## src/rtl/lcd_dma_read_arbiter.sv

```systemverilog
`timescale 1ns/1ps
// Purpose : shares one burst-read DMA port between the LCD framebuffer fetch (req 0)
//           and a secondary fetch client (req 1); one burst in flight at a time.
// Latency : START latched at edge k -> DMA_START high after edge k+1 (DMA idle, req wins).
// Backpr. : REQn_READY low from the latch edge until that requester's burst completes;
//           a new grant waits for DMA_READY=1 and never issues in the completion cycle.
//
// Ports
//   CLK, RESET            : clock and asynchronous active-high reset
//   REQn_RD_ADDR/START    : requester n burst start address and one-cycle start pulse
//   REQn_READY            : requester n may issue a new burst (registered, = ~pend[n])
//   REQn_RD_DATA/_VALID   : read data copy and beat valid, valid only for the burst owner
//   DMA_RD_ADDR/START     : burst address (held for the burst) and one-cycle start to the DMA
//   DMA_READY             : DMA idle
//   DMA_RD_DATA/_VALID    : read beats from the DMA
//   PROTO_ERR             : sticky, START seen while that requester was not ready
//   STRAY_DATA            : sticky, DMA beat seen while no burst was outstanding
module lcd_dma_read_arbiter #(
    parameter int BURST_BEATS    = 8,
    parameter bit FIXED_PRIORITY = 1'b1
) (
    input  logic        CLK,
    input  logic        RESET,
    input  logic [29:0] REQ0_RD_ADDR,
    input  logic        REQ0_START,
    output logic        REQ0_READY,
    output logic [31:0] REQ0_RD_DATA,
    output logic        REQ0_RD_DATA_VALID,
    input  logic [29:0] REQ1_RD_ADDR,
    input  logic        REQ1_START,
    output logic        REQ1_READY,
    output logic [31:0] REQ1_RD_DATA,
    output logic        REQ1_RD_DATA_VALID,
    output logic [29:0] DMA_RD_ADDR,
    output logic        DMA_START,
    input  logic        DMA_READY,
    input  logic [31:0] DMA_RD_DATA,
    input  logic        DMA_RD_DATA_VALID,
    output logic        PROTO_ERR,
    output logic        STRAY_DATA
);

    localparam int                CNT_W     = $clog2(BURST_BEATS + 1);
    localparam logic [CNT_W-1:0] BEATS_MAX = CNT_W'(BURST_BEATS);

    typedef enum logic {
        ST_IDLE = 1'b0,
        ST_BUSY = 1'b1
    } state_t;

    state_t           state_q,      state_d;
    logic [1:0]       pend_q,       pend_d;
    logic [1:0]       ready_q,      ready_d;
    logic [29:0]      addr0_q,      addr0_d;
    logic [29:0]      addr1_q,      addr1_d;
    logic [29:0]      dma_rd_addr_q, dma_rd_addr_d;
    logic             dma_start_q,  dma_start_d;
    logic             owner_q,      owner_d;
    logic             last_owner_q, last_owner_d;
    logic [CNT_W-1:0] beat_cnt_q,   beat_cnt_d;
    logic             proto_err_q,  proto_err_d;
    logic             stray_data_q, stray_data_d;

    logic             winner;
    logic             other_req;
    logic             burst_done;

    // Winner among pending requesters, evaluated from registered pend only.
    // ~pend_q[0] picks 0 when it is pending, otherwise the only other candidate.
    always_comb begin
        other_req = ~last_owner_q;
        winner    = ~pend_q[0];
        if (!FIXED_PRIORITY && pend_q[other_req]) begin
            winner = other_req;
        end
    end

    // DMA_START must already be low so the DMA_READY we see is its post-burst idle,
    // not the idle level it still shows in the cycle the burst was issued.
    assign burst_done = (beat_cnt_q == BEATS_MAX) && DMA_READY && !dma_start_q;

    always_comb begin
        state_d      = state_q;
        pend_d       = pend_q;
        addr0_d      = addr0_q;
        addr1_d      = addr1_q;
        dma_rd_addr_d = dma_rd_addr_q;
        dma_start_d  = dma_start_q;
        owner_d      = owner_q;
        last_owner_d = last_owner_q;
        beat_cnt_d   = beat_cnt_q;
        proto_err_d  = proto_err_q;
        stray_data_d = stray_data_q;

        case (state_q)
            ST_IDLE: begin
                dma_start_d = 1'b0;
                if (DMA_RD_DATA_VALID) begin
                    stray_data_d = 1'b1;
                end
                if ((pend_q != 2'b00) && DMA_READY) begin
                    dma_rd_addr_d = winner ? addr1_q : addr0_q;
                    dma_start_d   = 1'b1;
                    owner_d       = winner;
                    last_owner_d  = winner;
                    beat_cnt_d    = '0;
                    state_d       = ST_BUSY;
                end
            end
            ST_BUSY: begin
                dma_start_d = 1'b0;
                if (DMA_RD_DATA_VALID && (beat_cnt_q != BEATS_MAX)) begin
                    beat_cnt_d = beat_cnt_q + 1'b1;
                end
                if (burst_done) begin
                    pend_d[owner_q] = 1'b0;
                    state_d         = ST_IDLE;
                end
            end
            default: begin
                state_d = ST_IDLE;
            end
        endcase

        // The owner is never ready, so a legal start cannot collide with the
        // pend clear above.
        if (REQ0_START) begin
            if (ready_q[0]) begin
                pend_d[0] = 1'b1;
                addr0_d   = REQ0_RD_ADDR;
            end else begin
                proto_err_d = 1'b1;
            end
        end
        if (REQ1_START) begin
            if (ready_q[1]) begin
                pend_d[1] = 1'b1;
                addr1_d   = REQ1_RD_ADDR;
            end else begin
                proto_err_d = 1'b1;
            end
        end

        ready_d = ~pend_d;
    end

    always_ff @(posedge CLK or posedge RESET) begin
        if (RESET) begin
            state_q       <= ST_IDLE;
            pend_q        <= 2'b00;
            ready_q       <= 2'b11;
            addr0_q       <= '0;
            addr1_q       <= '0;
            dma_rd_addr_q <= '0;
            dma_start_q   <= 1'b0;
            owner_q       <= 1'b0;
            last_owner_q  <= 1'b1;
            beat_cnt_q    <= '0;
            proto_err_q   <= 1'b0;
            stray_data_q  <= 1'b0;
        end else begin
            state_q       <= state_d;
            pend_q        <= pend_d;
            ready_q       <= ready_d;
            addr0_q       <= addr0_d;
            addr1_q       <= addr1_d;
            dma_rd_addr_q <= dma_rd_addr_d;
            dma_start_q   <= dma_start_d;
            owner_q       <= owner_d;
            last_owner_q  <= last_owner_d;
            beat_cnt_q    <= beat_cnt_d;
            proto_err_q   <= proto_err_d;
            stray_data_q  <= stray_data_d;
        end
    end

    assign REQ0_READY  = ready_q[0];
    assign REQ1_READY  = ready_q[1];
    assign DMA_RD_ADDR = dma_rd_addr_q;
    assign DMA_START   = dma_start_q;
    assign PROTO_ERR   = proto_err_q;
    assign STRAY_DATA  = stray_data_q;

    // Data fans out to both; only the valid is steered to the burst owner.
    assign REQ0_RD_DATA       = DMA_RD_DATA;
    assign REQ1_RD_DATA       = DMA_RD_DATA;
    assign REQ0_RD_DATA_VALID = DMA_RD_DATA_VALID && (state_q == ST_BUSY) && (owner_q == 1'b0);
    assign REQ1_RD_DATA_VALID = DMA_RD_DATA_VALID && (state_q == ST_BUSY) && (owner_q == 1'b1);

endmodule

```

## config.mk

```make
export PLATFORM = ihp-sg13g2
export DESIGN_NAME = lcd_dma_read_arbiter
export DESIGN_NICKNAME = d
export VERILOG_FILES = /design/src/rtl/lcd_dma_read_arbiter.sv
export SDC_FILE = /design/constraint.sdc
export NUM_CORES = 1
export LEC_CHECK = 0
export BUFFER_PORTS_ARGS = -buffer_cell sg13g2_buf_2
export CAP_MARGIN = 30
export CELL_PAD_IN_SITES_DETAIL_PLACEMENT = 1
export CELL_PAD_IN_SITES_GLOBAL_PLACEMENT = 2
export CORE_MARGIN = 25
export CORE_UTILIZATION = 30
export DETAILED_ROUTE_END_ITERATION = 6
export HOLD_SLACK_MARGIN = 0.02
export PLACE_DENSITY_LB_ADDON = 0.1
export SLEW_MARGIN = 20
export SYNTH_ARGS = -nofsm -noshare
export SYNTH_HDL_FRONTEND = slang
export SYNTH_SLANG_ARGS = --single-unit
```

## constraint.sdc

```tcl
create_clock -name CLK -period 2.4 [get_ports CLK]
set_clock_uncertainty 0.1 [all_clocks]
set_input_delay 0.48 -clock CLK [delete_from_list [all_inputs] [get_ports CLK]]
set_output_delay 0.48 -clock CLK [all_outputs]
set_load 0.03 [all_outputs]
```

Yosys cells after proc, flatten, opt, wreduce, memory -nomap -nowiden
Index checks and enable logic that the tools add are counted.
{"block": "totals", "wordCells": 59, "register_bits": 103, "in_bits": 98, "output_inout_bits": 101}
{"block": "op_classes", "n_addsub": 1, "reduce_logical": 15, "n_eq_ne": 4, "magnitude_cmp": 2, "muxes": 20, "n_bitwise": 6}
{"op": "$mux W30", "count": 1}
{"op": "$mux W1", "count": 11}
{"op": "$reduce_and A2 Y1", "count": 5}
{"op": "$logic_and A1 B1 Y1", "count": 8}
{"op": "$mux W4", "count": 2}
{"op": "$pmux W4 S2", "count": 1}
{"op": "$add A4 B1 Y4 const B", "count": 1}
{"op": "$eq A4 B4 Y1 const B", "count": 1}
{"op": "$mux W2", "count": 2}
{"op": "$ne A4 B4 Y1 const B", "count": 1}
{"op": "$not A2 Y2", "count": 2}
{"op": "$pmux W1 S2", "count": 2}
{"op": "$not A1 Y1", "count": 3}
{"op": "$and A2 B2 Y2", "count": 1}
{"op": "$lt A1 B2 Y1 const B", "count": 1}
{"op": "$ne A2 B1 Y1 const B", "count": 1}
{"op": "$ne A2 B2 Y1 const B", "count": 1}
{"op": "$reduce_bool A2 Y1", "count": 1}
{"op": "$demux W1 S1", "count": 1}
{"op": "$ge A1 B1 Y1 const B", "count": 1}
{"op": "$logic_not A1 Y1", "count": 1}

Longest topological paths before layout
Gate-level depths: netlist of the first run.
{"block": "depth", "word_depth": 11, "depth_mapped": 6, "ltp_nobuf": 3}

Least setup slack after synthesis of the first run
Ideal clock, no wire load.
{"block": "synth_timing", "path_type": "input-to-output", "from": "input port DMA_RD_DATA_VALID", "to": "output port REQ0_RD_DATA_VALID", "stages": 2, "arrival_time_ns": 0.754, "slack_ns": 1.066, "path_buffers": 0, "required_ns": 1.820, "path_cell_list": "nand2_1 -> nor2_1"}
{"block": "synth_between", "elab_chain_cells": 2}
{"element": "start, declared", "line_no": "38", "text": "input logic DMA_RD_DATA_VALID,"}
{"element": "$logic_and A1 B1 Y1 (2 in a row)", "line_no": "187", "text": "assign REQ0_RD_DATA_VALID = DMA_RD_DATA_VALID && (state_q == ST_BUSY) && (owner_q == 1'b0);"}
{"element": "end, declared", "line_no": "28", "text": "output logic REQ0_RD_DATA_VALID,"}
Every way passes these cells.

Worst setup path after layout of the first run
{"block": "layout_timing", "from": "register pend_q[0]", "to": "register dma_rd_addr_q[2], in the netlist DMA_RD_ADDR[2]"}
{"block": "layout_between", "elab_chain_cells": 3, "elab_cells_between_ends": 4, "cone_classes": "mux (1); reduce/logical (3)"}
{"element": "start, declared", "line_no": "52", "text": "logic [1:0] pend_q, pend_d;"}
{"element": "start signal, assigned", "line_no": "163", "text": "pend_q <= pend_d;"}
{"element": "$reduce_bool A2 Y1", "line_no": "101", "text": "if ((pend_q != 2'b00) && DMA_READY) begin"}
{"element": "$logic_and A1 B1 Y1", "line_no": "101"}
{"element": "$reduce_and A2 Y1 (no line)"}
{"element": "end signal, assigned", "line_no": "167", "text": "dma_rd_addr_q <= dma_rd_addr_d;"}
{"element": "end, declared", "line_no": "56", "text": "logic [29:0] dma_rd_addr_q, dma_rd_addr_d;"}
Several ways; a longest one is shown, not always the timed one.
A chain may end at the register's enable or synchronous reset.

==> impl_results.md, run 1 <==
- Clk sinks: 103
- Post-synth net total: 457
- XOR/XNOR Fraction of Synth Area: 0
- Antenna viol nets, final: 0
- Pre-antenna DRT Iters: 3
- Compound-gate portion of the synthesized area: 0.0226
- Post-cts hold buffer count: 0
- Maxcap violations: 0
- Achievable Freq: 675 MHz
- Slowest CP cell: buf_1
- Leak pwr: 1180 nW
- Clock root buffer: buf_8
- Drc violations: 0
- DR vias: 2724
- Avg Inst Size Synth: 23.7 sq um
- # setup viols final: 0
- Multi-input logic area: 2680 sq um
- Slew Limit Fails: 0
- Worst-path clk slew: 0.03 ns
- Clock latency at the later pin of the worst-skew pair: 0.30 ns
- RSZ-0062 raised after global routing: no
- Combinational group share of total power: 0.251
- Max clock buf depth: 2
- Die area: 47700 sq um
- Post-CTS resize count: 0
- Seq/Total Area, Yosys: 0.593
- Crit path buf inv count: 3
- Most frequent cells in the layout: mux2_1, buf_2, dfrbpq_1
- Post-Route WL: 17600 um
- FP Rows: 44
- Failing checks: max-fanout violations
- Fin Setup TNS: 0 ns
- Startpoint types: flip-flop
- Vias in the first global route: 3286
- NumNets Final: 533
- Leading cell type in the layout, fill and taps excluded: mux2_1
- Max VDD drop: 5420 uV
- CTS tree: done
- Mux cell area share after synthesis: 0.260
- DPL Wire Length: 13900 um
- NetSw: 1.61 mW
- Most used DFF post-synth: dfrbpq_1
- Worst slew pin tran: 0.281 ns
- Status: complete, but fails checks
- GP Congestion: 0.535
- Crit path DAT: 1.56 ns
- WL Metal3: 8720 um
- Filler Cells Inserted: 1818
- Tmin final: 1.48 ns
- Non-Filler Instances: 442
- Gr ovfl total: 0
- CP Cell Sequence: buf_1, buf_1, buf_1, mux2_1, mux2_1
- YS warnings: 1
- Placed Instances: 416
- Crit path max fanout: 8
- Clock power share: 0.216
- I/O Buffers: 102
- Vias per inst: 6.16
- TritonCTS Buffers: 17
- Netlist cell types: 27
- Final Cycle Share: 0.618
- Largest net degree at the start of global routing: 17
- Crit path max-delay family: buffers and inverters
- P_int: 5.46 mW
- Setup slack after layout: 0.918 ns
- Combinational family with the most area after synthesis: multiplexers
- I/O Pins: 199
- Worst setup EP type: flip-flop
- Initial antenna violation count: 0
- Hold Fails Final Rpt: 0
- Most frequent CP cell: buf_1
- Seq pwr share: 0.534
- Die Span X: 218 um
- # Taps: 0
- WP data required: 2.48 ns
- Core Area: 27900 sq um
- Initial core utilization: 0.305
- Post-CTS Setup Bufs: 0
- Syn Inst Count: 359
- Detailed-routing wirelength on Metal2: 8700 um
- Dpl ws: 0.595 ns
- Max-fanout violation count: 1
- Wire length of the first global-routing pass: 25800 um
- Sw Share: 0.228
- FF+latch count, synth: 103
- Kind of critical path: flip-flop to flip-flop
- Reg area: 5050 sq um
- Ratio of cells with drive above 1 in the final layout: 0.290
- DR iter-0 viols: 94
- Simple-Gate Fraction of Synth Area: 0.0322
- Hold crit path type: flip-flop to flip-flop
- Die Ht: 218 um
- Relative slew slack: 0.888
- Metal4 routed WL: 195 um
- Cell area after synthesis: 8510 sq um
- Total GRT Usage: 0.0502
- Core Util, Final: 0.350
- # diodes: 0
- Pwr dens: 724 nW/um^2
- H-tree depth: 4
- Wirelength per Cell: 39.9 um
- Syn-to-layout area delta: 14.7%
- Crit-path max cell delay: 0.27 ns
synthesized netlist by cell type (3+ instances only):
master    instances  area (sq um)
buf_2             6          54.4
and2_1            3          27.2
a21o_1            6          76.2
inv_1             8          43.5
nand2_1           5          36.3
o21ai_1           3          27.2
buf_1            69           501
mux2_1          120          2180
a21oi_1           7          63.5
dfrbpq_1        103          5050
nand2b_1          5          45.4
buf_16            3           136
worst reg2reg max path, delay by kind of cell (launching register included):
family	cells	stage delay (ns)
multiplexers	2	0.33
buffers and inverters	3	0.75
flip-flops	1	0.18
power groups by stage:
stage | clock, mW | sequential, mW | combinational [mW]
6_report | 1.53 | 3.77 | 1.77
5_1_grt | 1.62 | 3.86 | 1.93
4_1_cts | 1.55 | 3.80 | 1.82
3_5_place_dp | 0 | 3.81 | 1.81
3_3_place_gp | 0 | 3.81 | 1.79
2_1_floorplan | 0 | 3.91 | 1.24
metrics by stage:
| step | power [mW] | cell area [sq um] | hold slack (ns) |
|---|---|---|---|
| global placement | 5.60 | 8970 | 0.175 |
| detailed placement | 5.62 | 8970 | 0.177 |
| finish | 7.07 | 9770 | 0.183 |
| floorplan | 5.15 | 8510 | 0.189 |
| global route | 7.41 | 9770 | 0.194 |
| CTS | 7.17 | 9770 | 0.187 |
kinds of logic (layout without fill, tap and decap cells):
| family | Yosys count | after routing |
|---|---|---|
| DFF | 103 | 103 |
| AOI/OAI and AO/OA | 18 | 18 |
| muxes | 122 | 122 |
| and+or+nand+nor | 28 | 28 |
| buffers and inverters | 88 | 171 |
flip-flops by register name, summed over array words and instances (netlist names), 2 cells and up:
| signal | count |
|---|---|
| DMA_RD_ADDR | 30 |
| pend_q | 2 |
| beat_cnt_q | 4 |
| ready_q | 2 |
| addr0_q | 30 |
| addr1_q | 30 |
metal layers:
metal   part of all wire  track usage
Metal4             0.011      0.00267
Metal3              0.49       0.0903
Metal5                 0            0
Metal2              0.49        0.110
final timing paths:
kind	startpoint	slack, ns	endpoint	depth (start not counted)
max	pend_q[0]$_DFF_PP0_	0.92	DMA_RD_ADDR[2]$_DFFE_PP0P_	5
min	STRAY_DATA$_DFFE_PP0P_	0.18	STRAY_DATA$_DFFE_PP0P_	1
max reg2reg	pend_q[0]$_DFF_PP0_	0.92	DMA_RD_ADDR[2]$_DFFE_PP0P_	5
min reg2reg	STRAY_DATA$_DFFE_PP0P_	0.18	STRAY_DATA$_DFFE_PP0P_	1
max in group asynchronous	RESET	1.25	addr1_q[6]$_DFFE_PP0P_	5
min in group asynchronous	RESET	0.33	addr1_q[22]$_DFFE_PP0P_	2
cell type report:
| type | instances | share of cell area |
|---|---|---|
| clock buffer | 17 | 0.0767 |
| sequential | 103 | 0.517 |
| inverter | 8 | 0.00465 |
| timing repair buffer | 137 | 0.122 |
| clock inverter | 9 | 0.00502 |
| multi-input combinational | 168 | 0.275 |
Power figures use the tool's default switching activity.
==> inputs of run 2 (changes only) <==
--- a/config.mk
+++ b/config.mk
@@ -10,7 +10,7 @@
 export CELL_PAD_IN_SITES_DETAIL_PLACEMENT = 1
 export CELL_PAD_IN_SITES_GLOBAL_PLACEMENT = 2
 export CORE_MARGIN = 25
-export CORE_UTILIZATION = 30
+export CORE_UTILIZATION = 34
 export DETAILED_ROUTE_END_ITERATION = 6
 export HOLD_SLACK_MARGIN = 0.02
 export PLACE_DENSITY_LB_ADDON = 0.1
==> constraint.sdc (replaced) <==
create_clock -name CLK -period 1.5 [get_ports CLK]
set_clock_uncertainty 0.1 [all_clocks]
set_input_delay 0.3 -clock CLK [delete_from_list [all_inputs] [get_ports CLK]]
set_output_delay 0.3 -clock CLK [all_outputs]
set_load 0.03 [all_outputs]
==> impl_results.md, run 2 (synthesis results as in run 1) <==
- H-tree depth: 4
- Wirelength per Cell: 37.1 um
- Startpoint types: flip-flop
- Worst Reg-to-Reg Cells: 4
- FP Rows: 41
- Syn-to-layout area delta: 17.1%
- Crit path max fanout: 5
- # diodes: 0
- Antenna viol nets, final: 0
- # setup viols final: 0
- Slew Limit Fails: 0
- Fin Setup TNS: 0 ns
- NumNets Final: 540
- Gr ovfl total: 0
- Maxcap violations: 0
- Max VDD drop: 6170 uV
- Clk sinks: 103
- Die Span X: 208 um
- RSZ-0062 raised after global routing: no
- TritonCTS Buffers: 17
- Die area: 43400 sq um
- Crit-path max cell delay: 0.23 ns
- Die Ht: 208 um
- Initial core utilization: 0.349
- Worst R2R Start: pend_q[0]$_DFF_PP0_
- Worst hold margin: 0.0835 ns
- Pre-antenna DRT Iters: 4
- Achievable Freq: 784 MHz
- DR vias: 2690
- Leading cell type in the layout, fill and taps excluded: mux2_1
- Largest net degree at the start of global routing: 17
- WP data required: 1.10 ns
- CP Cell Sequence: and2_1, and2_1, buf_2
- Failing checks: max-fanout violations
- Worst hold endpoint: addr1_q[25]$_DFFE_PP0P_
- Drc violations: 0
- Most frequent cells in the layout: mux2_1, buf_2, dfrbpq_1
- Post-CTS Setup Bufs: 0
- Total GRT Usage: 0.0528
- Clock root buffer: buf_8
- Relative slew slack: 0.845
- Vias per inst: 5.99
- Worst slew pin tran: 0.389 ns
- Wire length of the first global-routing pass: 24600 um
- Vias in the first global route: 3311
- Worst setup EP type: output port
- I/O Pins: 199
- Crit path max-delay family: flip-flops
- Max-fanout violation count: 1
- Hold crit path type: input pin to flip-flop
- Post-cts hold buffer count: 0
- Kind of critical path: flip-flop to output port
- Status: complete, but fails checks
- Clock latency at the later pin of the worst-skew pair: 0.30 ns
- Leak pwr: 948 nW
- Core Area: 24400 sq um
- Crit path DAT: 0.88 ns
- Slowest CP cell: dfrbpq_1
- Final Cycle Share: 0.850
- Most frequent CP cell: and2_1
- Hold Fails Final Rpt: 0
- FF-to-FF setup slack: 0.27 ns
- Initial antenna violation count: 0
- Post-CTS resize count: 0
- GP Congestion: 0.514
- FF-to-FF End: DMA_RD_ADDR[2]$_DFFE_PP0P_
- I/O Buffers: 102
- DR iter-0 viols: 103
- Hold path startpoint: REQ1_RD_ADDR[25]
- DPL Wire Length: 13300 um
- Ratio of cells with drive above 1 in the final layout: 0.321
- Tmin final: 1.28 ns
- Pwr dens: 1140 nW/um^2
- Crit path buf inv count: 1
- WHS Path Cells: 2
- Worst-path clk slew: 0.03 ns
- Max clock buf depth: 2
- Post-Route WL: 16700 um
- # Taps: 0
- CTS tree: done
==> run 2: cell type report <==
type,count,area (sq um)
multi-input combinational,168,2680
fill,1551,14400
sequential,103,5050
clock inverter,9,49.0
timing repair buffer,144,1390
clock buffer,17,749
inverter,8,49.0
==> run 2: layer usage <==
layer / track usage / wire (um) / vias up
Metal1: - / - / 1438
Metal3: 0.0957 / 8390 / 25
Metal4: 0.00164 / 108 / 0
Metal2: 0.116 / 8150 / 1227
Metal5: 0 / 0 / -
==> run 2: worst max-delay path by stage <==
stage	start	end	slack (ns)	cells after the start
3_5_place_dp	pend_q[0]$_DFF_PP0_	DMA_RD_ADDR[24]$_DFFE_PP0P_	0.20	5
2_1_floorplan	DMA_READY	DMA_RD_ADDR[10]$_DFFE_PP0P_	0.41	5
4_1_cts	state_q$_DFF_PP0_	REQ1_RD_DATA_VALID	0.19	3
6_report	state_q$_DFF_PP0_	REQ1_RD_DATA_VALID	0.22	3
3_3_place_gp	REQ0_START	addr0_q[0]$_DFFE_PP0P_	0.23	4
5_1_grt	pend_q[0]$_DFF_PP0_	DMA_RD_ADDR[2]$_DFFE_PP0P_	0.14	4
==> run 2: through the flow <==
step / instances / util / worst slack (ns) / power [mW] / cell area, sq um
3_3_place_gp: 423 / 0.376 / 0.234 / 9.04 / 9170
5_1_grt: 449 / 0.409 / 0.137 / 11.9 / 9970
6_report: 449 / 0.409 / 0.224 / 11.4 / 9970
2_1_floorplan: 359 / - / 0.409 / 8.24 / 8520
4_1_cts: 449 / 0.409 / 0.189 / 11.5 / 9970
3_5_place_dp: 423 / 0.376 / 0.201 / 9.08 / 9170
==> run 2: power breakdown <==
part	switching (mW)	internal (mW)
sequential	0.522	5.53
combinational	1.21	1.68
clock	0.798	1.61
total	2.53	8.83
